--- src/rtl/fifo_construct.sv ---
// Narrow-to-wide width converter: packs NSIZE beats of DSIZE bits into one word,
// first beat in the most-significant slice, with early close via wr_last.
module fifo_construct #(
    parameter int DSIZE = 1,
    parameter int NSIZE = 8,
    parameter int RSIZE = (NSIZE < 16) ? 4 :
                          (NSIZE < 32) ? 5 :
                          (NSIZE < 64) ? 6 :
                          (NSIZE < 128) ? 7 : 8
) (
    input  logic                   clock,
    input  logic                   rst,
    input  logic [DSIZE-1:0]       wr_data,
    input  logic                   wr_vld,
    input  logic                   wr_last,
    output logic                   wr_ready,
    output logic [DSIZE*NSIZE-1:0] rd_data,
    output logic [RSIZE-1:0]       rd_cnt,
    output logic                   rd_vld,
    input  logic                   rd_ready
);

    localparam int W = DSIZE * NSIZE;

    // Handshake: a beat moves when wr_vld && wr_ready; a word moves when
    // rd_vld && rd_ready. Neither ready depends on the matching valid.
    typedef enum logic {FILL, HOLD} state_t;

    state_t           state, state_nxt;
    logic [W-1:0]     acc, acc_nxt, acc_beat;
    logic [RSIZE-1:0] point, point_nxt;
    logic [RSIZE-1:0] hold_cnt, hold_cnt_nxt;
    logic             accept, complete, drain, out_free;
    logic             load;
    logic [W-1:0]     load_data;
    logic [RSIZE-1:0] load_cnt;

    assign wr_ready = !rst && (state == FILL);
    assign accept   = wr_vld && wr_ready;
    assign complete = accept && (wr_last || (point == RSIZE'(NSIZE - 1)));
    assign drain    = rd_vld && rd_ready;
    assign out_free = !rd_vld || drain;

    // Accumulator with the current beat dropped into the slice selected by point.
    always_comb begin
        acc_beat = acc;
        for (int k = 0; k < NSIZE; k++) begin
            if (point == RSIZE'(k)) begin
                acc_beat[DSIZE*(NSIZE-k)-1 -: DSIZE] = wr_data;
            end
        end
    end

    always_comb begin
        state_nxt    = state;
        acc_nxt      = acc;
        point_nxt    = point;
        hold_cnt_nxt = hold_cnt;
        load         = 1'b0;
        load_data    = acc;
        load_cnt     = hold_cnt;
        case (state)
            FILL: begin
                if (complete) begin
                    if (out_free) begin
                        load      = 1'b1;
                        load_data = acc_beat;
                        load_cnt  = point + RSIZE'(1);
                        acc_nxt   = '0;
                        point_nxt = '0;
                    end else begin
                        acc_nxt      = acc_beat;
                        hold_cnt_nxt = point + RSIZE'(1);
                        state_nxt    = HOLD;
                    end
                end else if (accept) begin
                    acc_nxt   = acc_beat;
                    point_nxt = point + RSIZE'(1);
                end
            end
            HOLD: begin
                if (out_free) begin
                    load      = 1'b1;
                    load_data = acc;
                    load_cnt  = hold_cnt;
                    acc_nxt   = '0;
                    point_nxt = '0;
                    state_nxt = FILL;
                end
            end
            default: state_nxt = FILL;
        endcase
    end

    always_ff @(posedge clock) begin
        if (rst) begin
            state    <= FILL;
            acc      <= '0;
            point    <= '0;
            hold_cnt <= '0;
        end else begin
            state    <= state_nxt;
            acc      <= acc_nxt;
            point    <= point_nxt;
            hold_cnt <= hold_cnt_nxt;
        end
    end

    // A load in the same cycle as a drain keeps rd_vld high with the new word.
    always_ff @(posedge clock) begin
        if (rst) begin
            rd_data <= '0;
            rd_cnt  <= '0;
            rd_vld  <= 1'b0;
        end else if (load) begin
            rd_data <= load_data;
            rd_cnt  <= load_cnt;
            rd_vld  <= 1'b1;
        end else if (drain) begin
            rd_vld  <= 1'b0;
        end
    end

endmodule

--- config.mk ---
export PLATFORM = asap7
export DESIGN_NAME = fifo_construct
export DESIGN_NICKNAME = d
export VERILOG_FILES = /design/src/rtl/fifo_construct.sv
export SDC_FILE = /design/constraint.sdc
export NUM_CORES = 1
export LEC_CHECK = 0
export BUFFER_PORTS_ARGS = -buffer_cell BUFx2_ASAP7_75t_R
export CAP_MARGIN = 5
export CORE_MARGIN = 1
export CORE_UTILIZATION = 55
export CORNER = TC
export DETAILED_ROUTE_END_ITERATION = 12
export PLACE_DENSITY = 0.86
export SLEW_MARGIN = 20
export SYNTH_ARGS = -nofsm -noshare
export SYNTH_HDL_FRONTEND = slang
export SYNTH_SLANG_ARGS = --single-unit
--- constraint.sdc ---
# times in ps, capacitances in fF
create_clock -name clock -period 380 [get_ports clock]
set_clock_uncertainty 20 [all_clocks]
set_input_delay 38 -clock clock [delete_from_list [all_inputs] [get_ports clock]]
set_output_delay 38 -clock clock [all_outputs]
set_load 2 [all_outputs]
== After elaboration in Yosys (flattened, before gate mapping) ==
Index checks and enable logic that the tools add are counted.

* Word-level logic and storage cells: 62
* Flip-flop bits (word level): 30
* Output and inout bits: 14
* Bits of input ports: 6

* Add/subtract/negate cells: 1
* Reductions and logical operators: 12
* Equal/unequal tests: 9
* Muxes and demuxes: 31
* Bitwise gates (word level): 2

{| class="wikitable"
|+ Operators with widths
! cell !! count
|-
| 8-bit two-way mux || 6
|-
| 8-bit one-hot mux with 2 select lines || 2
|-
| 4-bit two-way mux || 5
|-
| 4-bit by 3-bit equality test with 1-bit output, second input constant || 4
|-
| 4-bit one-hot mux with 2 select lines || 2
|-
| 1-bit two-way mux || 14
|-
| 4-bit by 2-bit equality test with 1-bit output, second input constant || 2
|-
| 4-bit by 1-bit adder with 4-bit output, second input constant || 1
|-
| 4-bit by 1-bit equality test with 1-bit output, second input constant || 1
|-
| 1-bit logical AND || 4
|-
| 4-bit zero test || 1
|-
| 1-bit one-hot mux with 2 select lines || 2
|-
| 3-bit inequality test, second input constant || 1
|-
| 3-bit AND reduction || 1
|-
| 1-bit zero test || 2
|-
| 1-bit logical OR || 2
|-
| 2-bit by 1-bit inequality test with 1-bit output, second input constant || 1
|-
| 1-bit inverter || 2
|-
| 2-bit AND reduction || 1
|-
| 2-bit nonzero test || 1
|}

== Depth between registers and ports, before layout ==
Gate-level depths: netlist of the first run.

* Word-level depth: 7
* Gate-level depth with buffers: 7

== Least setup slack after synthesis of the first run ==
OpenSTA, ideal clock, no wires.

* Path kind: register -> register
* Start point: register state
* End point: register hold_cnt[0]
* Arrival time: 228.6 ps
* Buffers on the path: 2
* Slack: 111.3 ps
* Library setup time: 20.1 ps
* Cell stages (with the launch flop): 8
* Cells stage by stage: DFFHQNx1 > INVx4 > OR3x1 > BUFx6f > OR3x1 > BUFx6f > NAND2x1 > OA211x2

* Longest elaborated chain between the ends: 5

{| class="wikitable"
|+ Ends and longest elaborated chain
! what !! line !! RTL
|-
| start, declared || 29 || <nowiki>state_t state, state_nxt;</nowiki>
|-
| start signal, assigned || 102 || <nowiki>state <= state_nxt;</nowiki>
|-
| 1-bit inverter (no line) (*) || -- ||
|-
| 1-bit logical AND || 38 || <nowiki>assign wr_ready = !rst && (state == FILL);</nowiki>
|-
| 1-bit logical AND || 39 || <nowiki>assign accept = wr_vld && wr_ready;</nowiki>
|-
| 1-bit logical AND || 40 || <nowiki>assign complete = accept && (wr_last || (point == RSIZE'(NSIZE - 1)));</nowiki>
|-
| 3-bit AND reduction (no line) (*) || -- ||
|-
| end signal, assigned || 105 || <nowiki>hold_cnt <= hold_cnt_nxt;</nowiki>
|-
| end, declared || 32 || <nowiki>logic [RSIZE-1:0] hold_cnt, hold_cnt_nxt;</nowiki>
|}

Every way passes the cells marked *; elsewhere a longest branch is shown, timed or not.
A chain may end at the register's enable or synchronous reset.

== Worst setup path after layout of the first run ==
* Start point: register point[1]
* End point: register acc[6]

* Longest elaborated chain between the ends: 5

{| class="wikitable"
|+ Ends and longest elaborated chain
! what !! line !! RTL
|-
| start, declared || 31 || <nowiki>logic [RSIZE-1:0] point, point_nxt;</nowiki>
|-
| start signal, assigned || 104 || <nowiki>point <= point_nxt;</nowiki>
|-
| 4-bit by 1-bit equality test with 1-bit output / 4-bit by 3-bit equality test with 1-bit output (equally long branches) || 48, 40 ||
|-
| 1-bit two-way mux / 1-bit logical OR (equally long branches) || 48, 40 ||
|-
| 8-bit two-way mux, or another cell as far along || 76 || <nowiki>end else if (accept) begin</nowiki>
|-
| 8-bit two-way mux / 3-bit inequality test (equally long branches) || -- ||
|-
| 8-bit one-hot mux with 2 select lines / 2-bit AND reduction (equally long branches) || -- ||
|-
| end signal, assigned || 103 || <nowiki>acc <= acc_nxt;</nowiki>
|-
| end, declared || 30 || <nowiki>logic [W-1:0] acc, acc_nxt, acc_beat;</nowiki>
|}

Several ways; a longest one is shown, not always the timed one. The select of a mux whose other input is x is not followed.

==> results.sh, run 1 <==
export IMPL_status="complete, no violations"
export IMPL_grt_max_degree=25
export IMPL_io_pin_count=20
export IMPL_ctsRootBufferMaster="BUFx2"
export IMPL_layout_drive_gt1_share=0.3709
export IMPL_path_cells="NOR2x2, AO31x2, AO21x1, OAI22x1, AND2x2"
export IMPL_synth_area_top_cells="DFFHQNx1 (35%), OAI22x1 (6.3%), OR3x1 (5.2%)"
export IMPL_cts_buffers=5
export IMPL_dieArea_um2=77.25
export IMPL_ys_ff_latch=30
export IMPL_seq_power_share=0.463
export IMPL_hold_viol=0
export IMPL_maxCapViolCount=0
export IMPL_port_buffers=19
export IMPL_p_sw_frac=0.2370
export IMPL_p_int_mw=0.1590
export IMPL_hp_class="in -> reg"
export IMPL_drt_iter0_drc=26
export IMPL_die_x_um=8.789
export IMPL_clock_path_buffers=2
export IMPL_critPathBufInv=0
export IMPL_yosys_area_top_type="DFFHQNx1"
export IMPL_yosys_warnings=1
export IMPL_viasPerCell=6.916
export IMPL_cts_tree="done"
export IMPL_post_route_min_period_ps=310.7
export IMPL_crit_slowest_cell="DFFHQNx1"
export IMPL_syn_nets=199
export IMPL_grt_overflow=0
export IMPL_clkTransAtPathRegs_ps=32
export IMPL_final_cell_mix="DFFHQNx1 (30), BUFx2 (27), INVx1 (21)"
export IMPL_grt_pass1_vias=1621
export IMPL_cp_end_kind="register"
export IMPL_hold_path_startpoint="wr_vld"
export IMPL_tightest_slew_ps=135.5
export IMPL_max_stage_delay_ps=99
export IMPL_syn_area_per_cell_um2=0.1314
export IMPL_worstSetupPathType="reg -> reg"
export IMPL_num_rows=24
export IMPL_routed_wl_um=438
export IMPL_vias=1805
export IMPL_maxSlewViolCount=0
export IMPL_synthesis_area_um2=25.36
export IMPL_min_period_over_period=0.8176
export IMPL_drt_pass1_iterations=3
export IMPL_ys_seq_area_frac=0.3450
export IMPL_num_antenna_cells=0
export IMPL_fp_dieH_um=8.789
export IMPL_fmax_ghz=3.219
export IMPL_synth_top_cell_area_share=0.3450
export IMPL_layout_setup_ws_ps=69.31
export IMPL_drc=0
export IMPL_start_util=0.5797
export IMPL_syn_to_final_growth_pct=11.33
export IMPL_powerDensity_nw_per_um2=7384
export IMPL_place_hpwl_um=308.6
export IMPL_hold_path_endpoint="state$_SDFF_PP0_"
export IMPL_clkPwrFrac=0.431
export IMPL_cts_max_level=2
export IMPL_track_usage=0.07588
export IMPL_finalSetupViolCount=0
export IMPL_slew_headroom=0.5765
export IMPL_grt_pass1_wl_um=734
export IMPL_power_frac_comb=0.106
export IMPL_clk_latency_ps=52
export IMPL_reg2reg_to="acc[6]$_SDFFE_PP0P_"
export IMPL_power_leakage_nw=26.79
export IMPL_ir_drop_mv=2.181
export IMPL_routedWlPerCell_um=1.678
export IMPL_r2r_start="point[1]$_SDFFE_PP0P_"
export IMPL_routabilityCongestion=0.4767
export IMPL_crit_path_start="point[1]$_SDFFE_PP0P_"
export IMPL_detail_route_antenna_nets=0
export IMPL_reg2reg_depth=5
export IMPL_crit_family="compound AO/OA/AOI/OAI gates"
export IMPL_cts_sinks=30
export IMPL_path_max_fanout=12
export IMPL_worstPathRequired_ps=400
export IMPL_cts_resized_gates=0
export IMPL_layout_commonest_cell="DFFHQNx1"
export IMPL_core_um2=43.74
export IMPL_preCtsSetupSlack_ps=72.71
export IMPL_switching_power_mw=0.04940
export IMPL_fin_setup_tns_ps=0
export IMPL_fin_total_pwr_mw=0.2084
export IMPL_start_kind="register"
export IMPL_syn_inst=193
export IMPL_nNetsFinal=218
export IMPL_worstHoldPathCells=3
export IMPL_synth_cell_types=33
export IMPL_r2r_slack_ps=69
export IMPL_rsz0062_at_grt="false"
export IMPL_arrival_ps=331
worst max-delay path by stage:
| stage | cells after the start | slack (ps) | end |
|---|---|---|---|
| 2_1_floorplan | 7 | 111 | hold_cnt[0]$_SDFFE_PP0P_ |
| 3_3_place_gp | 5 | 78 | acc[2]$_SDFFE_PP0P_ |
| 3_5_place_dp | 5 | 73 | acc[2]$_SDFFE_PP0P_ |
| 4_1_cts | 5 | 69 | acc[7]$_SDFFE_PP0P_ |
| 5_1_grt | 5 | 58 | acc[4]$_SDFFE_PP0P_ |
| 6_report | 5 | 69 | acc[6]$_SDFFE_PP0P_ |
cells in the mapped netlist:
| library cell | number |
|---|---|
| DFFHQNx1 | 30 |
| INVx1 | 21 |
| OR3x1 | 15 |
| AO21x1 | 14 |
| NAND2x1 | 12 |
| AND2x2 | 11 |
| OAI22x1 | 11 |
| OA211x2 | 8 |
| AND3x1 | 7 |
| OA21x2 | 7 |
| AOI21x1 | 6 |
| BUFx2 | 6 |
| AND5x1 | 5 |
| BUFx6f | 5 |
| OA22x2 | 5 |
| NOR2x1 | 4 |
| AND4x1 | 3 |
| AOI221x1 | 3 |
| INVx4 | 2 |
| NAND2x2 | 2 |
| OR2x2 | 2 |
| OR4x1 | 2 |
| XNOR2x2 | 2 |
| AND2x4 | 1 |
| AND4x2 | 1 |
| AO31x2 | 1 |
| AO32x1 | 1 |
| BUFx12f | 1 |
| BUFx3 | 1 |
| NOR2x2 | 1 |
| OA31x2 | 1 |
| OR2x6 | 1 |
| XOR2x2 | 1 |
metrics by stage:
stage	hold slack (ps)	utilization	area, um^2	cells
floorplan	30.42	-	25.35	193
global placement	41.34	0.6147	26.89	250
detailed placement	40.45	0.6147	26.89	250
CTS	6.092	0.6453	28.23	261
global route	5.678	0.6453	28.23	261
finish	7.501	0.6453	28.23	261
logic make-up (layout without fill, tap and decap cells):
kind of cell              after synthesis  count (layout)  share of synthesized area
AOI/OAI and AO/OA                      57              57                     0.2795
xor gates and xnor gates                3               3                    0.01898
buffers and inverters                  36              56                     0.1029
DFF                                    30              30                     0.3450
and+or+nand+nor                        67              67                     0.2536
layer usage:
metal	up-vias	GRT usage	routed length, um
M5	0	0.04097	21
M7	-	0	0
M1	720	-	-
M6	0	0	0
M3	122	0.1422	210
M4	21	0.02520	46
M2	942	0.1638	160
registers in the layout (all words and copies together) (netlist names):
| signal | flops |
|---|---|
| state | 1 |
| rd_cnt | 4 |
| point | 4 |
| acc | 8 |
| rd_data | 8 |
| hold_cnt | 4 |
| rd_vld | 1 |
layout make-up:
type | instances | area (um^2)
Timing Repair Buffer | 25 | 1.866
Clock buffer | 8 | 1.123
Inverter | 23 | 1.094
Multi-Input combinational cell | 127 | 14.00
Tap cell | 48 | 1.400
Fill cell | 226 | 15.51
Sequential cell | 30 | 8.748
timing repair:
action	4_1_cts	5_1_grt
setup buffers	0	0
hold endpoints to repair	8	0
hold buffers	3	0
endpoints found under the setup margin	0	0
worst reg2reg max path, stage delays in order, from the launching register on:
cell and delay (ps):
DFFHQNx1 99, NOR2x2 33, AO31x2 38, AO21x1 56, OAI22x1 29, AND2x2 25
power by group through the flow:
stage	Clock [mW]	Sequential (mW)	Combinational (mW)
finish	0.0898	0.0966	0.0220
global route	0.0930	0.0967	0.0230
CTS	0.0902	0.0966	0.0219
detailed placement	0	0.101	0.0213
global placement	0	0.101	0.0212
floorplan	0	0.100	0.0205
Power figures use the tool's default switching activity.
==> run 2, diff against run 1 <==
--- a/config.mk
+++ b/config.mk
@@ -5,13 +5,14 @@
 export SDC_FILE = /design/constraint.sdc
 export NUM_CORES = 1
 export LEC_CHECK = 0
+export ABC_AREA = 1
 export BUFFER_PORTS_ARGS = -buffer_cell BUFx2_ASAP7_75t_R
 export CAP_MARGIN = 5
 export CORE_MARGIN = 1
 export CORE_UTILIZATION = 55
 export CORNER = TC
 export DETAILED_ROUTE_END_ITERATION = 12
-export PLACE_DENSITY = 0.86
+export PLACE_DENSITY = 0.85
 export SLEW_MARGIN = 20
 export SYNTH_ARGS = -nofsm -noshare
 export SYNTH_HDL_FRONTEND = slang
==> constraint.sdc (replaced) <==
# times in ps, capacitances in fF
create_clock -name clock -period 325 [get_ports clock]
set_clock_uncertainty 20 [all_clocks]
set_input_delay 32.5 -clock clock [delete_from_list [all_inputs] [get_ports clock]]
set_output_delay 32.5 -clock clock [all_outputs]
set_load 2 [all_outputs]
==> results.sh, run 2 <==
export IMPL_grt_pass1_wl_um=800
export IMPL_yosys_area_top_type="DFFHQNx1"
export IMPL_synth_ff_type="DFFHQNx1"
export IMPL_layout_commonest_cell="NAND2x1"
export IMPL_yosysMostFrequentCell="NAND2x1"
export IMPL_cp_common_cell="AOI21x1"
export IMPL_reg_top3="acc (8), rd_data (8)"
export IMPL_clock_path_buffers=2
export IMPL_viasPerCell=6.278
export IMPL_routed_wl_um=464
export IMPL_start_kind="register"
export IMPL_hold_ws_ps=15.79
export IMPL_io_pin_count=20
export IMPL_final_cell_mix="NAND2x1 (31), AOI21x1 (30), DFFHQNx1 (30)"
export IMPL_core_um2=50.04
export IMPL_status="complete, no violations"
export IMPL_routedWlPerCell_um=1.482
export IMPL_port_buffers=19
export IMPL_powerDensity_nw_per_um2=7123
export IMPL_power_leakage_nw=28.60
export IMPL_path_cells="INVx2, NAND2x2, OAI21x1, AOI21x1, INVx3, AO21x1, AOI21x1"
export IMPL_syn_inst=237
export IMPL_synth_cell_types=23
export IMPL_grt_pass1_vias=1829
export IMPL_dp_cells=304
export IMPL_drt_pass1_iterations=3
export IMPL_min_period_over_period=0.9213
export IMPL_vias=1965
export IMPL_syn_nets=243
export IMPL_clk_latency_ps=51
export IMPL_cts_resized_gates=0
export IMPL_drt_iter0_drc=28
export IMPL_path_max_fanout=10
export IMPL_r2r_start="point[1]$_SDFFE_PP0P_"
export IMPL_die_x_um=9.195
export IMPL_cts_max_level=2
export IMPL_place_hpwl_um=367
export IMPL_grt_max_degree=20
export IMPL_rsz0062_at_grt="false"
export IMPL_tightest_slew_ps=95.77
export IMPL_synth_area_top_cells="DFFHQNx1 (31%), AOI21x1 (12%), OAI21x1 (11%)"
export IMPL_stdcell_area_um2=31.61
export IMPL_start_util=0.5691
export IMPL_num_rows=26
export IMPL_final_cells=313
export IMPL_drc=0
export IMPL_synthTopCellsByCount="NAND2x1 (31), AOI21x1 (30), DFFHQNx1 (30), INVx1 (28), OAI21x1 (26)"
export IMPL_synth_top_cell_area_share=0.3072
export IMPL_hp_class="in -> reg"
export IMPL_maxCapViolCount=0
export IMPL_nNetsFinal=266
export IMPL_hold_path_endpoint="rd_cnt[1]$_SDFFE_PP0P_"
export IMPL_grt_overflow=0
export IMPL_worstSetupPathType="reg -> reg"
export IMPL_max_stage_delay_ps=83
export IMPL_worstPathRequired_ps=342
export IMPL_hold_path_startpoint="rd_ready"
export IMPL_dieArea_um2=84.55
export IMPL_post_route_min_period_ps=299.4
export IMPL_arrival_ps=316
export IMPL_async_flop_share=0
export IMPL_clkTransAtPathRegs_ps=31
export IMPL_ir_drop_mv=2.413
export IMPL_ctsRootBufferMaster="BUFx2"
export IMPL_syn_area_per_cell_um2=0.1201
export IMPL_crit_slowest_cell="DFFHQNx1"
export IMPL_routabilityCongestion=0.5174
export IMPL_hold_viol=0
export IMPL_reg2reg_depth=7
export IMPL_layout_drive_gt1_share=0.2567
export IMPL_reg2reg_to="rd_data[3]$_SDFFE_PP0P_"
export IMPL_layout_setup_ws_ps=25.56
export IMPL_preCtsSetupSlack_ps=29.36
export IMPL_r2r_slack_ps=26
export IMPL_ys_ff_latch=30
export IMPL_synthesis_area_um2=28.48
export IMPL_ys_seq_area_frac=0.3072
export IMPL_cts_buffers=5
export IMPL_cp_end_kind="register"
export IMPL_num_antenna_cells=0
export IMPL_fin_setup_tns_ps=0
export IMPL_syn_to_final_growth_pct=11.01
export IMPL_detail_route_antenna_nets=0
export IMPL_place_area_um2=30.78
export IMPL_track_usage=0.07137
export IMPL_cts_sinks=30
export IMPL_worstHoldPathCells=5
export IMPL_yosys_warnings=1
export IMPL_fmax_ghz=3.340
export IMPL_fp_dieH_um=9.195
export IMPL_slew_headroom=0.7007
export IMPL_cts_tree="done"
export IMPL_finalSetupViolCount=0
export IMPL_maxSlewViolCount=0
==> run 2: cell types whose count changed in the layout (fill, tap and decap cells not counted), sizes merged, moves of 9 or more <==
| cell | delta |
|---|---|
| AOI21 | +24 |
| INV | +13 |
| NAND2 | +21 |
| NOR2 | +9 |
| OAI21 | +26 |
| OAI22 | -11 |
==> run 2: per-layer routing <==
layer | up-vias | wire length, um | global-route usage
M7 | - | 0 | 0
M6 | 0 | 0 | 0
M5 | 0 | 17 | 0.02981
M4 | 15 | 32 | 0.01522
M3 | 91 | 227 | 0.1376
M2 | 1044 | 186 | 0.1648
M1 | 815 | - | -
==> run 2: area by class of cell <==
type / instances / area, um^2
tap: 52 / 1.516
fill: 273 / 18.43
inverter: 36 / 1.764
clock buffer: 8 / 0.7582
timing repair buffer: 27 / 2.070
sequential: 30 / 8.748
multi-input combinational: 160 / 16.75
==> run 2: kinds of logic after synthesis <==
| kind of cell | share of synthesized area |
|---|---|
| xor+xnor | 0.01126 |
| simple gates | 0.2453 |
| buf+inv | 0.1045 |
| flops | 0.3072 |
| compound gates | 0.3318 |
==> run 2: what timing repair did <==
action	4_1_cts	5_1_grt
hold buffers	0	1
endpoints found under the setup margin	0	0
hold endpoints to repair	0	1
setup buffers	0	0
==> run 2: how the worst max path moves through the flow <==
stage | start | to | slack, ps | depth (start not counted)
5_1_grt | point[1]$_SDFFE_PP0P_ | rd_data[4]$_SDFFE_PP0P_ | 16 | 7
6_report | point[1]$_SDFFE_PP0P_ | rd_data[3]$_SDFFE_PP0P_ | 26 | 7
3_3_place_gp | point[1]$_SDFFE_PP0P_ | rd_data[5]$_SDFFE_PP0P_ | 34 | 7
2_1_floorplan | point[1]$_SDFFE_PP0P_ | rd_cnt[0]$_SDFFE_PP0P_ | 45 | 7
4_1_cts | point[1]$_SDFFE_PP0P_ | rd_data[4]$_SDFFE_PP0P_ | 29 | 7
3_5_place_dp | point[1]$_SDFFE_PP0P_ | rd_data[4]$_SDFFE_PP0P_ | 29 | 7
==> run 2: metrics by stage <==
step / total power, mW / util
after floorplan: 0.1482 / -
after global placement: 0.1531 / 0.6151
after detailed placement: 0.1534 / 0.6151
after CTS: 0.2254 / 0.6302
after global routing: 0.2310 / 0.6317
final: 0.2251 / 0.6317
==> run 2: power breakdown <==
| group | total, mW | switching [mW] | internal, mW |
|---|---|---|---|
| clock network | 0.0764 | 0.0394 | 0.0370 |
| logic | 0.0345 | 0.0223 | 0.0122 |
| registers | 0.114 | 0.00187 | 0.112 |
==> run 2: critical path: cells and delay by family (launching register included) <==
kind / cells / cell delay, ps
flip-flops: 1 / 83
AO/OA/AOI/OAI: 4 / 103
buffers and inverters: 2 / 56
AND/OR/NAND/NOR: 1 / 21
